Note: the PDK is modified. The flow below ran on ASAP7 with modified .lib files, in which the cells' delays, pin capacitances and power were randomly rescaled. The results are therefore not those of the original ASAP7. The other PDK files (.lef, .gds, wire RC) are unchanged.

### src/rtl/isqrt_pkg.sv
`default_nettype none
// ============================================================================
// isqrt_pkg : state encoding and width helpers shared by isqrt_seq/isqrt_dp
// Rev 1.0
// ============================================================================
package isqrt_pkg;

  typedef enum logic [1:0] {
    IDLE = 2'b00,
    RUN  = 2'b01,
    DONE = 2'b10
  } state_e;

  // Running square must hold 2^W when din = 2^W-1.
  function automatic int sq_width(input int w);
    return w + 1;
  endfunction

  // Odd step reaches 2*(2^(W/2))+1 on the final compare.
  function automatic int del_width(input int w);
    return w / 2 + 2;
  endfunction

endpackage
`default_nettype wire

### src/rtl/isqrt_dp.sv
`default_nettype none
// ============================================================================
// isqrt_dp : radicand, running-square and odd-step registers with compare.
// Remainder term only with ISQRT_REM_EN. Rev 1.0
// ============================================================================
module isqrt_dp
  import isqrt_pkg::*;
#(
  parameter int W = 16,
  localparam int DW = del_width(W)
) (
  input  logic          clk,
  input  logic          clr_n,
  input  logic          load,
  input  logic          step,
  input  logic [W-1:0]  din,
  output logic          gt,
  output logic [DW-1:0] del
`ifdef ISQRT_REM_EN
  ,
  output logic [W:0]    rem_next
`endif
);

  localparam int SW = sq_width(W);

  logic [W-1:0]  a_q,   a_d;
  logic [SW-1:0] sq_q,  sq_d;
  logic [DW-1:0] del_q, del_d;

  always_comb begin
    a_d   = a_q;
    sq_d  = sq_q;
    del_d = del_q;
    if (load) begin
      a_d   = din;
      sq_d  = SW'(1);
      del_d = DW'(3);
    end else if (step) begin
      sq_d  = sq_q + SW'(del_q);
      del_d = del_q + DW'(2);
    end
  end

  always_ff @(posedge clk or negedge clr_n) begin
    if (!clr_n) begin
      a_q   <= '0;
      sq_q  <= '0;
      del_q <= '0;
    end else begin
      a_q   <= a_d;
      sq_q  <= sq_d;
      del_q <= del_d;
    end
  end

  assign gt  = sq_q > {1'b0, a_q};
  assign del = del_q;

`ifdef ISQRT_REM_EN
  // sq - (del-2) is the previous square, i.e. root^2 once gt is seen.
  assign rem_next = {1'b0, a_q} - (sq_q - SW'(del_q - DW'(2)));
`endif

endmodule
`default_nettype wire

### src/rtl/isqrt_seq.sv
`default_nettype none
// ============================================================================
// isqrt_seq : sequential floor(sqrt(din)) by odd-number summation with a
// start/busy/done handshake. ISQRT_REM_EN adds the rem output. Rev 1.0
// ============================================================================
module isqrt_seq
  import isqrt_pkg::*;
#(
  parameter int W = 16
) (
  input  logic           clk,
  input  logic           clr_n,
  input  logic           start,
  input  logic [W-1:0]   din,
  output logic           busy,
  output logic           done,
  output logic [W/2-1:0] root
`ifdef ISQRT_REM_EN
  ,
  output logic [W:0]     rem
`endif
);

  localparam int RW = W / 2;
  localparam int DW = del_width(W);

  state_e        state_q, state_d;
  logic          load, step, gt;
  logic [DW-1:0] del;
  logic [RW-1:0] root_q, root_d;
`ifdef ISQRT_REM_EN
  logic [W:0]    rem_q, rem_d, rem_next;
`endif

  isqrt_dp #(.W(W)) u_dp (
    .clk      (clk),
    .clr_n    (clr_n),
    .load     (load),
    .step     (step),
    .din      (din),
    .gt       (gt),
    .del      (del)
`ifdef ISQRT_REM_EN
    ,
    .rem_next (rem_next)
`endif
  );

  always_comb begin
    state_d = state_q;
    load    = 1'b0;
    step    = 1'b0;
    root_d  = root_q;
`ifdef ISQRT_REM_EN
    rem_d   = rem_q;
`endif
    case (state_q)
      IDLE: begin
        if (start) begin
          load    = 1'b1;
          state_d = RUN;
        end
      end
      RUN: begin
        if (gt) begin
          // (del-2)>>1 equals (del>>1)-1 for the odd del values seen here
          root_d  = RW'((del - DW'(2)) >> 1);
`ifdef ISQRT_REM_EN
          rem_d   = rem_next;
`endif
          state_d = DONE;
        end else begin
          step = 1'b1;
        end
      end
      DONE:    state_d = IDLE;
      default: state_d = IDLE;
    endcase
  end

  always_ff @(posedge clk or negedge clr_n) begin
    if (!clr_n) begin
      state_q <= IDLE;
      root_q  <= '0;
`ifdef ISQRT_REM_EN
      rem_q   <= '0;
`endif
    end else begin
      state_q <= state_d;
      root_q  <= root_d;
`ifdef ISQRT_REM_EN
      rem_q   <= rem_d;
`endif
    end
  end

  assign busy = (state_q == RUN) || (state_q == DONE);
  assign done = (state_q == DONE);
  assign root = root_q;
`ifdef ISQRT_REM_EN
  assign rem  = rem_q;
`endif

endmodule
`default_nettype wire
### config.mk
export PLATFORM = asap7
export DESIGN_NAME = isqrt_seq
export DESIGN_NICKNAME = d
export VERILOG_FILES = /design/src/rtl/isqrt_pkg.sv /design/src/rtl/isqrt_dp.sv /design/src/rtl/isqrt_seq.sv
export SDC_FILE = /design/constraint.sdc
export NUM_CORES = 1
export LEC_CHECK = 0
export BC_NLDM_LIB_FILES = /design/modified/asap7sc7p5t_AO_RVT_FF_nldm_211120.lib /design/modified/asap7sc7p5t_INVBUF_RVT_FF_nldm_220122.lib /design/modified/asap7sc7p5t_OA_RVT_FF_nldm_211120.lib /design/modified/asap7sc7p5t_SIMPLE_RVT_FF_nldm_211120.lib /design/modified/asap7sc7p5t_SEQ_RVT_FF_nldm_220123.lib
export BUFFER_PORTS_ARGS = -buffer_cell BUFx2_ASAP7_75t_R
export CORE_AREA = 1 1 11.9 12.1
export CORNER = BC
export DETAILED_ROUTE_END_ITERATION = 6
export DIE_AREA = 0 0 12.9 13.1
export GPL_TIMING_DRIVEN = 0
export PLACE_DENSITY = 0.71
export SYNTH_ARGS = -nofsm -noshare
export SYNTH_HDL_FRONTEND = slang
export SYNTH_SLANG_ARGS = --single-unit
### constraint.sdc
# times in ps, capacitances in fF
create_clock -name clk -period 530 [get_ports clk]
set_input_delay 0 -clock clk [delete_from_list [all_inputs] [get_ports clk]]
set_output_delay 0 -clock clk [all_outputs]
set_load 2 [all_outputs]
### asap7_excerpts/config.mk
# From asap7/config.mk (excerpt)
# A value set with ?= is a default, which the design's own settings replace.
export DONT_USE_CELLS          = *x1p*_ASAP7* *xp*_ASAP7*
export DONT_USE_CELLS          += SDF* ICG*
export IO_PLACER_H             ?= M4
export IO_PLACER_V             ?= M5
export MIN_ROUTING_LAYER       ?= M2
export MIN_CLK_ROUTING_LAYER   ?= M4
export MAX_ROUTING_LAYER       ?= M7
### asap7_excerpts/tech.lef
# From asap7/lef/asap7_tech_1x_201209.lef (excerpt)
LAYER M1
  TYPE ROUTING ;
  DIRECTION VERTICAL ;
  PITCH 0.036 ;
  WIDTH 0.018 ;
END M1
LAYER M2
  TYPE ROUTING ;
  DIRECTION HORIZONTAL ;
  WIDTH 0.018 ;
  PITCH 0.045 0.036 ;
END M2
LAYER M3
  TYPE ROUTING ;
  DIRECTION VERTICAL ;
  PITCH 0.036 ;
  WIDTH 0.018 ;
END M3
LAYER M4
  TYPE ROUTING ;
  DIRECTION HORIZONTAL ;
  PITCH 0.048 ;
  WIDTH 0.024 ;
END M4
LAYER M5
  TYPE ROUTING ;
  DIRECTION VERTICAL ;
  PITCH 0.048 ;
  WIDTH 0.024 ;
END M5
LAYER M6
  TYPE ROUTING ;
  DIRECTION HORIZONTAL ;
  PITCH 0.064 ;
  WIDTH 0.032 ;
END M6
LAYER M7
  TYPE ROUTING ;
  DIRECTION VERTICAL ;
  PITCH 0.064 ;
  WIDTH 0.032 ;
  TYPE ROUTING ;
  DIRECTION VERTICAL ;
END M7
# From asap7/lef/asap7sc7p5t_28_R_1x_220121a.lef (excerpt)
SITE asap7sc7p5t
  CLASS CORE ;
  SIZE 0.054 BY 0.270 ;
END asap7sc7p5t
### asap7_excerpts/setRC.tcl
# From asap7/setRC.tcl (excerpt)
# kohm/um and fF/um, for estimates until the routed wires are extracted.
set_layer_rc -layer M2 -resistance 4.62311E-02 -capacitance 1.84542E-01
set_layer_rc -layer M3 -resistance 3.63251E-02 -capacitance 1.53955E-01
set_layer_rc -layer M4 -resistance 2.03083E-02 -capacitance 1.89434E-01
set_layer_rc -layer M5 -resistance 1.93005E-02 -capacitance 1.71593E-01
set_layer_rc -layer M6 -resistance 1.18619E-02 -capacitance 1.76146E-01
set_layer_rc -layer M7 -resistance 1.25311E-02 -capacitance 1.47030E-01
set_wire_rc -signal -resistance 3.23151E-02 -capacitance 1.73323E-01
set_wire_rc -clock -resistance 5.13971E-02 -capacitance 1.44549E-01
### asap7_excerpts/modified/cells.lib
/* modified .lib: these are not the original PDK's values */
/* An excerpt, not the whole library; the values are the modified ones that the flow read. Cells:
   for some kinds of gate, the type with the most total area after synthesis of run 1. Some cells of
   the worst setup path after layout of run 1 are included. Some of that path's arcs have their
   delay table, with only the index points near the path's slews and loads. Of an arc's conditions,
   only those that set its delay on the path are kept. The other tables are samples, cut to their
   first index points. All files have the units and conditions of the first. Other cells, attributes
   and tables are omitted. */
/* /design/modified/asap7sc7p5t_AO_RVT_FF_nldm_211120.lib (modified) */
library (asap7sc7p5t_AO_RVT_FF_nldm_211120) {
  delay_model : table_lookup;
  capacitive_load_unit (1,ff);
  leakage_power_unit : "1pW";
  time_unit : "1ps";
  voltage_unit : "1V";
  input_threshold_pct_fall : 50;
  input_threshold_pct_rise : 50;
  nom_voltage : 0.77;
  output_threshold_pct_fall : 50;
  output_threshold_pct_rise : 50;
  slew_lower_threshold_pct_fall : 10;
  slew_lower_threshold_pct_rise : 10;
  slew_upper_threshold_pct_fall : 90;
  slew_upper_threshold_pct_rise : 90;
  lu_table_template (delay_template_7x7_x1) {
    variable_1 : input_net_transition;
    variable_2 : total_output_net_capacitance;
  }
  power_lut_template (power_template_7x7_x1) {
    variable_1 : input_transition_time;
    variable_2 : total_output_net_capacitance;
  }
  cell (AO21x1_ASAP7_75t_R) {
    area : 0.08748;
    leakage_power () {
      value : 83.6554;
    }
    pin (Y) {
      direction : output;
      function : "(A1 * A2) + (B)";
      internal_power () {
        related_pin : "B";
        when : "(!A1 * !A2)";
        rise_power (power_template_7x7_x1) {
          index_1 ("5, 10, 20");
          index_2 ("0.72, 1.44, 2.88");
          values ( \
            "0.114598, 0.119989, 0.124665", \
            "0.109095, 0.113532, 0.118371", \
            "0.105874, 0.109895, 0.115006" \
          );
        }
      }
    }
    pin (A1) {
      direction : input;
      capacitance : 0.620008;
    }
    pin (A2) {
      direction : input;
      capacitance : 0.634173;
    }
    pin (B) {
      direction : input;
      capacitance : 0.634463;
    }
  }
  cell (AOI21x1_ASAP7_75t_R) {
    area : 0.11664;
    pin (Y) {
      direction : output;
      function : "(!A1 * !B) + (!A2 * !B)";
      timing () {
        related_pin : "A2";
        timing_sense : negative_unate;
        timing_type : combinational;
        cell_rise (delay_template_7x7_x1) {
          index_1 ("10, 20, 40");
          index_2 ("0.36, 0.72");
          values ( \
            "13.3567, 15.0938", \
            "16.1593, 18.2053", \
            "20.2158, 22.6815" \
          );
        }
      }
    }
    pin (A1) {
      direction : input;
      capacitance : 1.23979;
    }
    pin (A2) {
      direction : input;
      capacitance : 1.08977;
    }
    pin (B) {
      direction : input;
      capacitance : 1.24162;
    }
  }
}
/* /design/modified/asap7sc7p5t_INVBUF_RVT_FF_nldm_220122.lib (modified) */
library (asap7sc7p5t_INVBUF_RVT_FF_nldm_211120) {
  lu_table_template (delay_template_7x7_x1) {
    variable_1 : input_net_transition;
    variable_2 : total_output_net_capacitance;
  }
  cell (BUFx2_ASAP7_75t_R) {
    area : 0.0729;
    leakage_power () {
      value : 89.588;
    }
    pin (Y) {
      direction : output;
      function : "A";
      timing () {
        related_pin : "A";
        timing_sense : positive_unate;
        timing_type : combinational;
        cell_fall (delay_template_7x7_x1) {
          index_1 ("10, 20, 40");
          index_2 ("5.76, 11.52, 23.04");
          values ( \
            "35.1223, 46.7119, 69.2128", \
            "40.3611, 51.8802, 74.3688", \
            "48.7329, 60.4034, 82.9207" \
          );
        }
      }
    }
    pin (A) {
      direction : input;
      capacitance : 0.542419;
    }
  }
  cell (INVx1_ASAP7_75t_R) {
    area : 0.04374;
    leakage_power () {
      value : 19.2436;
    }
    pin (Y) {
      direction : output;
      function : "!A";
      timing () {
        related_pin : "A";
        timing_sense : negative_unate;
        timing_type : combinational;
        cell_rise (delay_template_7x7_x1) {
          index_1 ("40, 80");
          index_2 ("2.88, 5.76");
          values ( \
            "37.0924, 52.9529", \
            "49.9295, 71.2817" \
          );
        }
      }
    }
    pin (A) {
      direction : input;
      capacitance : 0.478601;
    }
  }
}
/* /design/modified/asap7sc7p5t_OA_RVT_FF_nldm_211120.lib (modified) */
library (asap7sc7p5t_OA_RVT_FF_nldm_211120) {
  lu_table_template (delay_template_7x7_x1) {
    variable_1 : input_net_transition;
    variable_2 : total_output_net_capacitance;
  }
  cell (OA21x2_ASAP7_75t_R) {
    area : 0.10206;
    pin (Y) {
      direction : output;
      function : "(A1 * B) + (A2 * B)";
      timing () {
        related_pin : "A1";
        timing_sense : positive_unate;
        timing_type : combinational;
        cell_fall (delay_template_7x7_x1) {
          index_1 ("80, 160, 320");
          index_2 ("1.44, 2.88, 5.76");
          values ( \
            "46.1269, 50.4049, 57.3147", \
            "58.422, 63.0398, 70.382", \
            "76.4413, 81.6155, 89.4235" \
          );
        }
      }
    }
    pin (A1) {
      direction : input;
      capacitance : 0.587439;
    }
    pin (A2) {
      direction : input;
      capacitance : 0.616065;
    }
    pin (B) {
      direction : input;
      capacitance : 0.604505;
    }
  }
  cell (OA31x2_ASAP7_75t_R) {
    area : 0.2187;
    leakage_power () {
      value : 102.815;
    }
    pin (Y) {
      direction : output;
      function : "(A1 * B1) + (A2 * B1) + (A3 * B1)";
    }
    pin (A1) {
      direction : input;
      capacitance : 0.928016;
    }
    pin (A2) {
      direction : input;
      capacitance : 0.932108;
    }
    pin (A3) {
      direction : input;
      capacitance : 1.10076;
    }
    pin (B1) {
      direction : input;
      capacitance : 0.528356;
    }
  }
}
/* /design/modified/asap7sc7p5t_SIMPLE_RVT_FF_nldm_211120.lib (modified) */
library (asap7sc7p5t_SIMPLE_RVT_FF_nldm_250407) {
  lu_table_template (delay_template_7x7) {
    variable_1 : input_net_transition;
    variable_2 : total_output_net_capacitance;
  }
  power_lut_template (power_template_7x7) {
    variable_1 : input_transition_time;
    variable_2 : total_output_net_capacitance;
  }
  cell (AND3x1_ASAP7_75t_R) {
    area : 0.08748;
    cell_leakage_power : 58.6789;
    leakage_power () {
      value : 58.6789;
    }
    pin (Y) {
      direction : output;
      function : "(A * B * C)";
      timing () {
        related_pin : "A";
        timing_sense : positive_unate;
        timing_type : combinational;
        cell_rise (delay_template_7x7) {
          index_1 ("5, 10");
          index_2 ("0.72, 1.44");
          values ( \
            "18.2792, 21.2501", \
            "19.7365, 22.6908" \
          );
        }
      }
    }
    pin (A) {
      direction : input;
      capacitance : 0.666388;
    }
    pin (B) {
      direction : input;
      capacitance : 0.624696;
    }
    pin (C) {
      direction : input;
      capacitance : 0.658325;
    }
  }
  cell (MAJx2_ASAP7_75t_R) {
    area : 0.13122;
    cell_leakage_power : 72.8107;
    leakage_power () {
      value : 72.8107;
    }
    pin (Y) {
      direction : output;
      function : "(A * B) + (A * C) + (B * C)";
      timing () {
        related_pin : "C";
        timing_sense : positive_unate;
        timing_type : combinational;
        when : "(!A * B)";
        cell_fall (delay_template_7x7) {
          index_1 ("5, 10, 20");
          index_2 ("1.44, 2.88, 5.76");
          values ( \
            "24.3484, 27.5297, 32.775", \
            "26.0409, 29.2194, 34.4718", \
            "29.0939, 32.2656, 37.5209" \
          );
        }
      }
    }
    pin (A) {
      direction : input;
      capacitance : 0.613883;
    }
    pin (B) {
      direction : input;
      capacitance : 1.16315;
    }
    pin (C) {
      direction : input;
      capacitance : 1.00167;
    }
  }
  cell (NAND2x1_ASAP7_75t_R) {
    area : 0.08748;
    cell_leakage_power : 64.2601;
    leakage_power () {
      value : 64.2601;
    }
    pin (Y) {
      direction : output;
      function : "(!A) + (!B)";
      timing () {
        related_pin : "A";
        timing_sense : negative_unate;
        timing_type : combinational;
        cell_rise (delay_template_7x7) {
          index_1 ("5, 10, 20");
          index_2 ("0.72, 1.44");
          values ( \
            "10.9345, 13.7577", \
            "13.2455, 16.0856", \
            "17.335, 20.7142" \
          );
        }
      }
    }
    pin (A) {
      direction : input;
      capacitance : 0.744496;
    }
    pin (B) {
      direction : input;
      capacitance : 0.745579;
    }
  }
  cell (NOR2x1_ASAP7_75t_R) {
    area : 0.08748;
    cell_leakage_power : 38.5332;
    leakage_power () {
      value : 38.5332;
    }
    pin (Y) {
      direction : output;
      function : "(!A * !B)";
      timing () {
        related_pin : "A";
        timing_sense : negative_unate;
        timing_type : combinational;
        cell_rise (delay_template_7x7) {
          index_1 ("5, 10, 20");
          index_2 ("0.72, 1.44");
          values ( \
            "6.17799, 7.89804", \
            "7.28769, 9.06264", \
            "8.71734, 10.8336" \
          );
        }
      }
    }
    pin (A) {
      direction : input;
      capacitance : 0.795291;
    }
    pin (B) {
      direction : input;
      capacitance : 0.806059;
    }
  }
  cell (OR3x1_ASAP7_75t_R) {
    area : 0.08748;
    cell_leakage_power : 42.956;
    leakage_power () {
      value : 42.956;
    }
    pin (Y) {
      direction : output;
      function : "(A) + (B) + (C)";
    }
    pin (A) {
      direction : input;
      capacitance : 0.522956;
    }
    pin (B) {
      direction : input;
      capacitance : 0.49055;
    }
    pin (C) {
      direction : input;
      capacitance : 0.517014;
    }
  }
  cell (OR4x1_ASAP7_75t_R) {
    area : 0.10206;
    pin (Y) {
      direction : output;
      function : "(A) + (B) + (C) + (D)";
      timing () {
        related_pin : "C";
        timing_sense : positive_unate;
        timing_type : combinational;
        cell_fall (delay_template_7x7) {
          index_1 ("10, 20, 40");
          index_2 ("1.44, 2.88");
          values ( \
            "42.297, 49.2203", \
            "44.8892, 51.8129", \
            "49.422, 56.4324" \
          );
        }
      }
    }
    pin (A) {
      direction : input;
      capacitance : 0.525544;
    }
    pin (B) {
      direction : input;
      capacitance : 0.490916;
    }
    pin (C) {
      direction : input;
      capacitance : 0.489867;
    }
    pin (D) {
      direction : input;
      capacitance : 0.504354;
    }
  }
  cell (TIEHIx1_ASAP7_75t_R) {
    area : 0.04374;
    cell_leakage_power : 0.484314;
    leakage_power () {
      value : 0.484314;
    }
    pin (H) {
      direction : output;
      function : "1";
    }
  }
  cell (XNOR2x2_ASAP7_75t_R) {
    area : 0.16038;
    cell_leakage_power : 146.647;
    leakage_power () {
      value : 146.647;
    }
    pin (Y) {
      direction : output;
      function : "(A * B) + (!A * !B)";
      timing () {
        related_pin : "A";
        timing_sense : non_unate;
        timing_type : combinational;
        cell_rise (delay_template_7x7) {
          index_1 ("5, 10");
          index_2 ("1.44, 2.88");
          values ( \
            "20.7353, 23.0027", \
            "21.8907, 24.1635" \
          );
        }
      }
      internal_power () {
        related_pin : "B";
        rise_power (power_template_7x7) {
          index_1 ("5, 10, 20");
          index_2 ("1.44, 2.88");
          values ( \
            "0.948132, 0.963095", \
            "0.939075, 0.953142", \
            "0.933584, 0.947933" \
          );
        }
      }
    }
    pin (A) {
      direction : input;
      capacitance : 0.887437;
    }
    pin (B) {
      direction : input;
      capacitance : 0.831759;
    }
  }
}
/* /design/modified/asap7sc7p5t_SEQ_RVT_FF_nldm_220123.lib (modified) */
library (asap7sc7p5t_SEQ_RVT_FF_nldm_220123) {
  lu_table_template (delay_template_7x7) {
    variable_1 : input_net_transition;
    variable_2 : total_output_net_capacitance;
  }
  power_lut_template (passive_power_template_7x1) {
    variable_1 : input_transition_time;
  }
  cell (DFFASRHQNx1_ASAP7_75t_R) {
    area : 0.37908;
    leakage_power () {
      value : 131.563;
    }
    pin (QN) {
      direction : output;
      function : "IQN";
      timing () {
        related_pin : "CLK";
        timing_sense : non_unate;
        timing_type : rising_edge;
        cell_fall (delay_template_7x7) {
          index_1 ("20, 40, 80");
          index_2 ("0.72, 1.44");
          values ( \
            "39.6311, 43.4307", \
            "43.6567, 47.4531", \
            "49.0043, 52.796" \
          );
        }
      }
    }
    pin (CLK) {
      direction : input;
      capacitance : 0.372332;
      internal_power () {
        when : "(!D * !RESETN * !SETN * !QN)";
        rise_power (passive_power_template_7x1) {
          index_1 ("5, 10");
          values ( \
            "0.331155, 0.326363" \
          );
        }
      }
    }
    pin (D) {
      direction : input;
      capacitance : 0.461337;
    }
    pin (RESETN) {
      direction : input;
      capacitance : 0.594153;
    }
    pin (SETN) {
      direction : input;
      capacitance : 0.8617;
    }
    ff (IQN,IQNN) {
      clear : "!SETN";
      clocked_on : "CLK";
      next_state : "!D";
      preset : "!RESETN";
    }
  }
}
# results with the modified .lib
* Cells and area after synthesis of run 1, for the excerpt's cell types
Cells by type:
- DFFASRHQNx1 | count 53, area 20.091 um^2
- AO21x1 | count 41, area 3.587 um^2
- XNOR2x2 | count 22, area 3.528 um^2
- AND3x1 | count 32, area 2.799 um^2
- OA31x2 | count 8, area 1.750 um^2
- INVx1 | count 37, area 1.618 um^2
- OR3x1 | count 16, area 1.400 um^2
- NOR2x1 | count 15, area 1.312 um^2
- BUFx2 | count 17, area 1.239 um^2
- NAND2x1 | count 9, area 0.787 um^2
- OA21x2 | count 7, area 0.714 um^2
- MAJx2 | count 5, area 0.656 um^2
- AOI21x1 | count 4, area 0.467 um^2
- OR4x1 | count 3, area 0.306 um^2
- TIEHIx1 | count 1, area 0.044 um^2
- types not in the excerpt (24) | count 96, area 11.883 um^2
- all cells | count 366, area 52.182 um^2

* Worst setup path after layout of run 1, arc by arc
Extracted parasitics: loads include the wires, and delays are computed at the effective capacitance, not at the whole load.
Launch: path type reg-to-reg, clock arrival at the launching flip-flop 72.8 ps
Arcs:
- DFFASRHQNx1 | pins CLK -> QN, edge in and out rise -> fall, input wire delay 0.0 ps, input transition 29.6 ps, fanout 1, output load 0.58 fF, cell delay 40.8 ps
- BUFx2 | pins A -> Y, edge in and out fall -> fall, input wire delay 0.0 ps, input transition 12.8 ps, fanout 10, output load 9.10 fF, cell delay 42.7 ps
- INVx1 | pins A -> Y, edge in and out fall -> rise, input wire delay 1.5 ps, input transition 45.2 ps, fanout 3, output load 3.51 fF, cell delay 42.3 ps
- FAx1 | pins A -> CON, edge in and out rise -> fall, input wire delay 0.3 ps, input transition 54.6 ps, fanout 2, output load 2.61 fF, cell delay 34.7 ps
- OAI21x1 | pins B -> Y, edge in and out fall -> rise, input wire delay 0.3 ps, input transition 48.6 ps, fanout 2, output load 1.58 fF, cell delay 21.6 ps
- AOI221x1 | pins B1 -> Y, edge in and out rise -> fall, input wire delay 0.1 ps, input transition 30.6 ps, fanout 4, output load 3.56 fF, cell delay 50.4 ps
- OA21x2 | pins A1 -> Y, edge in and out fall -> fall, input wire delay 0.3 ps, input transition 84.7 ps, fanout 2, output load 2.06 fF, cell delay 48.6 ps
- OA31x2 | pins A1 -> Y, edge in and out fall -> fall, input wire delay 0.3 ps, input transition 18.2 ps, fanout 3, output load 2.92 fF, cell delay 35.0 ps
- OA21x2 | pins A2 -> Y, edge in and out fall -> fall, input wire delay 0.3 ps, input transition 21.9 ps, fanout 1, output load 1.27 fF, cell delay 34.1 ps
- MAJx2 | pins C -> Y, edge in and out fall -> fall, input wire delay 0.2 ps, input transition 13.5 ps, fanout 3, output load 2.19 fF, cell delay 28.6 ps
- OR4x1 | pins C -> Y, edge in and out fall -> fall, input wire delay 0.3 ps, input transition 14.3 ps, fanout 2, output load 1.90 fF, cell delay 45.5 ps
- AOI21x1 | pins A2 -> Y, edge in and out fall -> rise, input wire delay 0.2 ps, input transition 24.5 ps, fanout 1, output load 0.56 fF, cell delay 18.3 ps
At the end point: data arrival time 519.0 ps, data required time 589.0 ps, path slack 70.0 ps

# results with the modified .lib
==> impl_metrics.tcl, run 1 <==
set metrics [dict create \
    synth_cells 366 \
    r2r_end "u_dp.sq_q[16]" \
    clock_latency_ps 74 \
    synthMostInstantiatedCell "DFFASRHQNx1" \
    slew_headroom_pct 29.45 \
    post_route_cells_drive_above_1_share_pct 38.28 \
    yosysWarningCount 1 \
    die_area_sq_um 169.0 \
    timing_hold_violations_final 0 \
    yosysSeqAreaShare_pct 38.50 \
    rrSetupSlack_ps 70 \
    drt-pass1-iter-count 3 \
    post-place-ws_ps 75.60 \
    detail_route.wirelength.m2_microns 394 \
    achievable-frequency_ghz 2.174 \
    routed-wl-m4_microns 63 \
    worst-endpoint-required_ps 589 \
    design.portCount 29 \
    ys_seq_elements 53 \
    multi_input_area_sq_um 28.23 \
    floorplan.die.height_microns 13.10 \
    worst_setup_path_end_kind "flop" \
    synth_top_area_share_pct 38.50 \
    intPower_uw 489.2 \
    clock-root-buffer "BUFx4" \
    post_drt_wl_per_cell_microns 1.703 \
    synthesis.area_per_instance_sq_um 0.1426 \
    grt.overflow.total 0 \
    drt.antenna.violating_nets 0 \
    m3_length_microns 510 \
    post_cts.resized_instances 0 \
    slew_viol_final 0 \
    initial_utilization_pct 44.52 \
    ir_worst_vdd_uv 6237 \
    synthTopCellsByCount "53 x DFFASRHQNx1, 41 x AO21x1, 37 x INVx1, 32 x AND3x1, 22 x XNOR2x2" \
    standard_cell_with_the_maximum_stage_delay_on_the_critical_path "AOI221x1" \
    die_extent_in_x_microns 12.90 \
    sequentialPowerShare_pct 30.3 \
    worst_slack_ps 70.04 \
    post_route_fraction_of_the_period_consumed_by_the_critical_path_pct 86.79 \
    worstPathMaxFanout 10 \
    grt_max_degree 54 \
    finalCriticalPeriod_ps 460.0 \
    hold_slack_ps 3.816 \
    num_antenna_cells 0 \
    synthFlopType "DFFASRHQNx1" \
    syn-cell-area_sq_um 52.18 \
    cts_inserted_buffers 5 \
    cts_buffer_depth 2 \
    seq_area_sq_um 20.09 \
    grt_pass1_wl_microns 1635 \
    cts_tree "built" \
    layout.filler_cells 630 \
    worst_slew_pin_slew_ps 225.8 \
    rows 40 \
    comb_power_share_pct 61.4 \
    htree_num_levels 2 \
    sw_frac_of_total_pct 40.47 \
    min_path_type "primary input to async pin" \
    area_growth_pct 20.45 \
    design.final.nets 518 \
    drc 0 \
    vias_in_the_first_global_route 3557 \
    clock_power_share_pct 8.2 \
    cpPeakStageDelay_ps 50 \
    wl_final_microns 986 \
    top_signal_layer_used "M5" \
    overall_global_routing_usage_pct 7.476 \
    most_prevalent_standard_cell_on_the_critical_path "OA21x2" \
    finalWeightedCongestion 0.5480 \
    ys_types 39 \
    power.switching_uw 332.6 \
    placeableCoreArea_sq_um 117.2 \
    cts-hold-fix-buffers 45 \
    rsz_0062_raised_after_global_routing "false" \
    power.total_uw 821.8 \
    postCtsSetupBuffers 0 \
    crit_arrival_ps 519 \
    setup_violations 0 \
    worst_r2r_path_depth 11 \
    tns_ps 0 \
    cts_num_sinks 53 \
    crit_path_cell_trace "BUFx2, INVx1, FAx1, OAI21x1, AOI221x1, OA21x2, OA31x2, OA21x2, MAJx2, OR4x1, AOI21x1" \
    post-dp-hpwl_microns 699.8 \
    status "finished clean" \
    cellPowerDensity_nw_per_um2 13070 \
    buffer_ports.inserted 28 \
    crit_path_start_kind "flop" \
    critical_path.reg2reg.startpoint "u_dp.del[1]" \
    finClkSkew_ps 4.679 \
    path_class "flop to flop" \
    initialDrtViolationCount 61 \
    async_reset_ff_share_pct 100.0 \
    total_leakage_power_uw 0.02758 \
    yosysTopAreaCell "DFFASRHQNx1" \
    post_synth_main_area_contributors "DFFASRHQNx1 39%, AO21x1 6.9%, XNOR2x2 6.8%" \
    clk_pin_slew_ps 30 \
    cap_violations 0 \
    vias 3769 \
    via_per_inst 6.509 \
]
==> power by group through the flow <==
stage                     logic [uW]  clock network [uW]  registers [uW]
after floorplan                  424                   0             247
after global placement           475                   0             252
after detailed placement         480                   0             253
after CTS                        503                68.8             249
after global routing             531                72.4             254
final                            505                67.6             249
==> worst max-delay path: cells and delay by family (launching register included) <==
family	cells	cell delay [ps]
AO/OA/AOI/OAI	6	208
buffers and inverters	2	85
adder cells (fa/ha/maj)	2	63
AND/OR/NAND/NOR	1	46
flip-flops	1	41
==> layer usage <==
layer / GRT usage [%] / vias up
M2: 17.02 / 2125
M6: 0 / 0
M5: 1.516 / 0
M4: 1.658 / 13
M1: - / 1473
M3: 16.13 / 158
M7: 0 / -
==> cells by family (layout without fill, tap and decap cells) <==
| logic type | count (synthesis) | in the layout | share of synthesized area, % |
|---|---|---|---|
| AO/OA/AOI/OAI | 103 | 103 | 23.89 |
| XOR/XNOR | 30 | 30 | 9.248 |
| adder cells (fa/ha/maj) | 6 | 6 | 1.649 |
| buffers and inverters | 64 | 145 | 7.320 |
| flip-flops | 53 | 53 | 38.50 |
| other | 1 | 53 | 0.08382 |
| AND/OR/NAND/NOR | 109 | 109 | 19.31 |
==> placed cells by master (no fill, tap or decap), drive strengths merged, types with 5 or more instances in the layout <==
| master | synthesis | final |
|---|---|---|
| INV | 41 | 43 |
| AO22 | 8 | 8 |
| NOR2 | 15 | 15 |
| OAI21 | 13 | 13 |
| BUF | 23 | 102 |
| DFFASRHQN | 53 | 53 |
| OA21 | 7 | 7 |
| AND2 | 13 | 13 |
| NAND2 | 9 | 9 |
| OA31 | 8 | 8 |
| AND4 | 5 | 5 |
| TIEHI | 1 | 53 |
| OA211 | 7 | 7 |
| AO21 | 41 | 41 |
| MAJ | 5 | 5 |
| AND3 | 32 | 32 |
| XNOR2 | 23 | 23 |
| OR3 | 16 | 16 |
| XOR2 | 7 | 7 |
| OR2 | 9 | 9 |
==> cell type report <==
type | count | area share (%)
flip-flops and latches | 53 | 31.96
repair buffers | 73 | 8.467
inverters | 41 | 2.946
well taps | 80 | 3.711
clock inverters | 2 | 0.1856
tie cells | 53 | 3.688
plain buffers | 23 | 3.132
clock buffers | 6 | 0.9974
multi-input cells | 248 | 44.91
==> registers in the layout (all words and copies together), names as in the netlist <==
signal     cells
u_dp.a_q      16
u_dp.sq_q     17
root           8
u_dp.del      10
state_q        2
==> worst max path at each step <==
| stage | from | end |
|---|---|---|
| finish | u_dp.del[1] | u_dp.sq_q[16] |
| global route | u_dp.del[1] | u_dp.sq_q[16] |
| CTS | u_dp.del[1] | u_dp.sq_q[16] |
| detailed placement | u_dp.del[1] | u_dp.sq_q[16] |
| global placement | u_dp.del[1] | u_dp.sq_q[16] |
| floorplan | u_dp.del[1] | u_dp.sq_q[16] |
==> metrics by stage <==
step	instances	area, sq um	utilization, %
after detailed placement	526	58.83	50.19
final	579	62.85	53.62
after CTS	579	62.85	53.62
after global placement	526	58.83	50.19
after floorplan	418	54.46	-
after global routing	579	62.85	53.62
(Power assumes the default switching activity.)
==> run 2, diff against run 1 <==
PLACE_DENSITY = not set   (was 0.71)
SYNTH_HIERARCHICAL = 1   (was not set)
SYNTH_MINIMUM_KEEP_SIZE = 0   (was not set)
# results with the modified .lib
==> run 2 against run 1 <==
Effect of this change: sequential cell count unchanged; setup slack worse by 52 ps; cell area about the same; synthesized area down 0.45%; register-to-register slack worse by 52 ps; critical path depth up 5; non-clock buffer count down 5; via count down 3.7%; routed wire length down 4.7%; largest power group unchanged.
==> impl_metrics.tcl, run 2 <==
set metrics [dict create \
    worstPathMaxFanout 9 \
    finalWeightedCongestion 0.5248 \
    syn-cell-area_sq_um 51.95 \
    total_leakage_power_uw 0.02878 \
    achievable-frequency_ghz 1.954 \
    crit_arrival_ps 572 \
    slew_headroom_pct 27.62 \
    post-place-ws_ps -38.04 \
    power.total_uw 852.3 \
    finClkSkew_ps 5.485 \
    worst_slack_ps 18.16 \
    initialDrtViolationCount 74 \
    critical_path.reg2reg.startpoint "u_dp/a_q[1]" \
    r2r_end "u_dp/del[9]" \
    htree_num_levels 2 \
    clock_latency_ps 75 \
    placeableCoreArea_sq_um 117.2 \
    post-dp-hpwl_microns 689.9 \
    rrSetupSlack_ps 18 \
    design.final.nets 515 \
    ir_worst_vdd_uv 5130 \
    buffer_ports.inserted 28 \
    crit_path_start_kind "flop" \
    mostFrequentLayoutCell "BUFx2" \
    post_route_fraction_of_the_period_consumed_by_the_critical_path_pct 96.57 \
    worst_slew_pin_slew_ps 231.6 \
    worst-endpoint-required_ps 590 \
    post_drt_wl_per_cell_microns 1.632 \
    grt_max_degree 54 \
    area_growth_pct 21.02 \
    synthesis.area_per_instance_sq_um 0.1427 \
    cts_buffer_depth 2 \
    crit_end "u_dp/del[9]" \
    clk_pin_slew_ps 32 \
    grt.overflow.total 0 \
    vias_in_the_first_global_route 3540 \
    overall_global_routing_usage_pct 7.222 \
    min_path_type "primary input to async pin" \
    wl_final_microns 940 \
    cts_num_sinks 53 \
    worst_setup_path_end_kind "flop" \
    floorplan.die.height_microns 13.10 \
    largest_reg_flops 17 \
    crit_start "u_dp/a_q[1]" \
    finalCriticalPeriod_ps 511.8 \
    cellPowerDensity_nw_per_um2 13560 \
    cts_inserted_buffers 5 \
    most-common-layout-cells "80 x BUFx2, 53 x DFFASRHQNx1, 53 x TIEHIx1" \
    yosysWarningCount 33 \
    design.portCount 29 \
    rows 40 \
    setup_violations 0 \
    via_per_inst 6.299 \
    grt_pass1_wl_microns 1596 \
    cap_violations 0 \
    die_extent_in_x_microns 12.90 \
    top_register "u_dp/sq_q" \
    initial_utilization_pct 44.32 \
    worst_r2r_path_depth 16 \
    num_antenna_cells 0 \
    drt.antenna.violating_nets 0 \
    slew_viol_final 0 \
    cts_tree "built" \
    timing_hold_violations_final 0 \
    synth_cells 364 \
    clock-root-buffer "BUFx4" \
    rsz_0062_raised_after_global_routing "false" \
    post_route_cells_drive_above_1_share_pct 43.95 \
    die_area_sq_um 169.0 \
    vias 3628 \
    drt-pass1-iter-count 3 \
    drc 0 \
    path_class "flop to flop" \
    status "finished clean" \
]
## run 2: cell count changes in the layout (fill, tap and decap cells not counted), moves of 6 or more
cell | before | now
BUFx2 | 90 | 80
NAND2x1 | 9 | 20
OA21x2 | 7 | 13
MAJx2 | 5 | 11
OAI21x1 | 13 | 7
NOR2x1 | 15 | 8
AND3x1 | 32 | 18
AND2x2 | 13 | 19
XOR2x2 | 7 | 19
AO21x1 | 41 | 28
## run 2: final cells by class
type | count | area (sq um)
Fill cell | 667 | 54.35
Clock buffer | 7 | 0.7436
Multi-Input combinational cell | 245 | 28.08
Timing Repair Buffer | 74 | 5.482
Sequential cell | 53 | 20.09
Tap cell | 80 | 2.333
Tie cell | 53 | 2.318
Inverter | 46 | 2.143
Buffer | 17 | 1.575
Clock inverter | 1 | 0.1021
## run 2: worst min path at each step
stage / to / slack (ps) / from
2_1_floorplan: root[0] / -16 / clr_n
3_3_place_gp: u_dp/a_q[5] / 31 / din[5]
3_5_place_dp: u_dp/a_q[11] / 32 / din[11]
4_1_cts: u_dp/a_q[1] / 3 / din[1]
5_1_grt: u_dp/a_q[3] / 4 / din[3]
6_report: u_dp/sq_q[12] / 3 / clr_n
## run 2: what timing repair did
action	CTS	global route
pin swaps	1	1
hold buffers	40	0
endpoints found under the hold margin	70	0
setup buffers	4	2
resized for setup	3	1
endpoints found under the setup margin	15	7
## run 2: power breakdown
group	internal (uW)	switching, uW
Combinational	280	238
Sequential	212	49.1
Clock	32.8	40.5
## run 2: layer usage
metal	vias up	global-route usage, %	wire length [microns]
M5	0	1.888	29
M1	1422	-	-
M4	33	1.445	41
M6	0	0	0
M7	-	0	0
M2	2053	15.92	379
M3	120	15.84	490
## run 2: metrics by stage
step	area (sq um)	utilization [%]	TNS (ps)	hold WS, ps	std cells
6_report	62.87	53.63	0	3.126	576
5_1_grt	62.87	53.63	0	3.987	576
4_1_cts	62.68	53.47	0	3.397	574
3_5_place_dp	58.55	49.95	-195.8	31.90	523
3_3_place_gp	58.55	49.95	-190.1	31.39	523
2_1_floorplan	54.18	-	0	-16.40	415
## run 2: critical path, stage by stage (launching register included)
cell         delay (ps)
DFFASRHQNx1          46
INVx1                24
AO22x1               32
OA211x2              32
AO221x1              27
AO221x1              35
AO31x2               32
AOI21x1              19
BUFx6f               31
INVx5                 9
AND3x2               36
AND4x1               34
NAND2x1              17
OR3x1                44
OR3x1                39
XNOR2x2              23
AND2x2               15
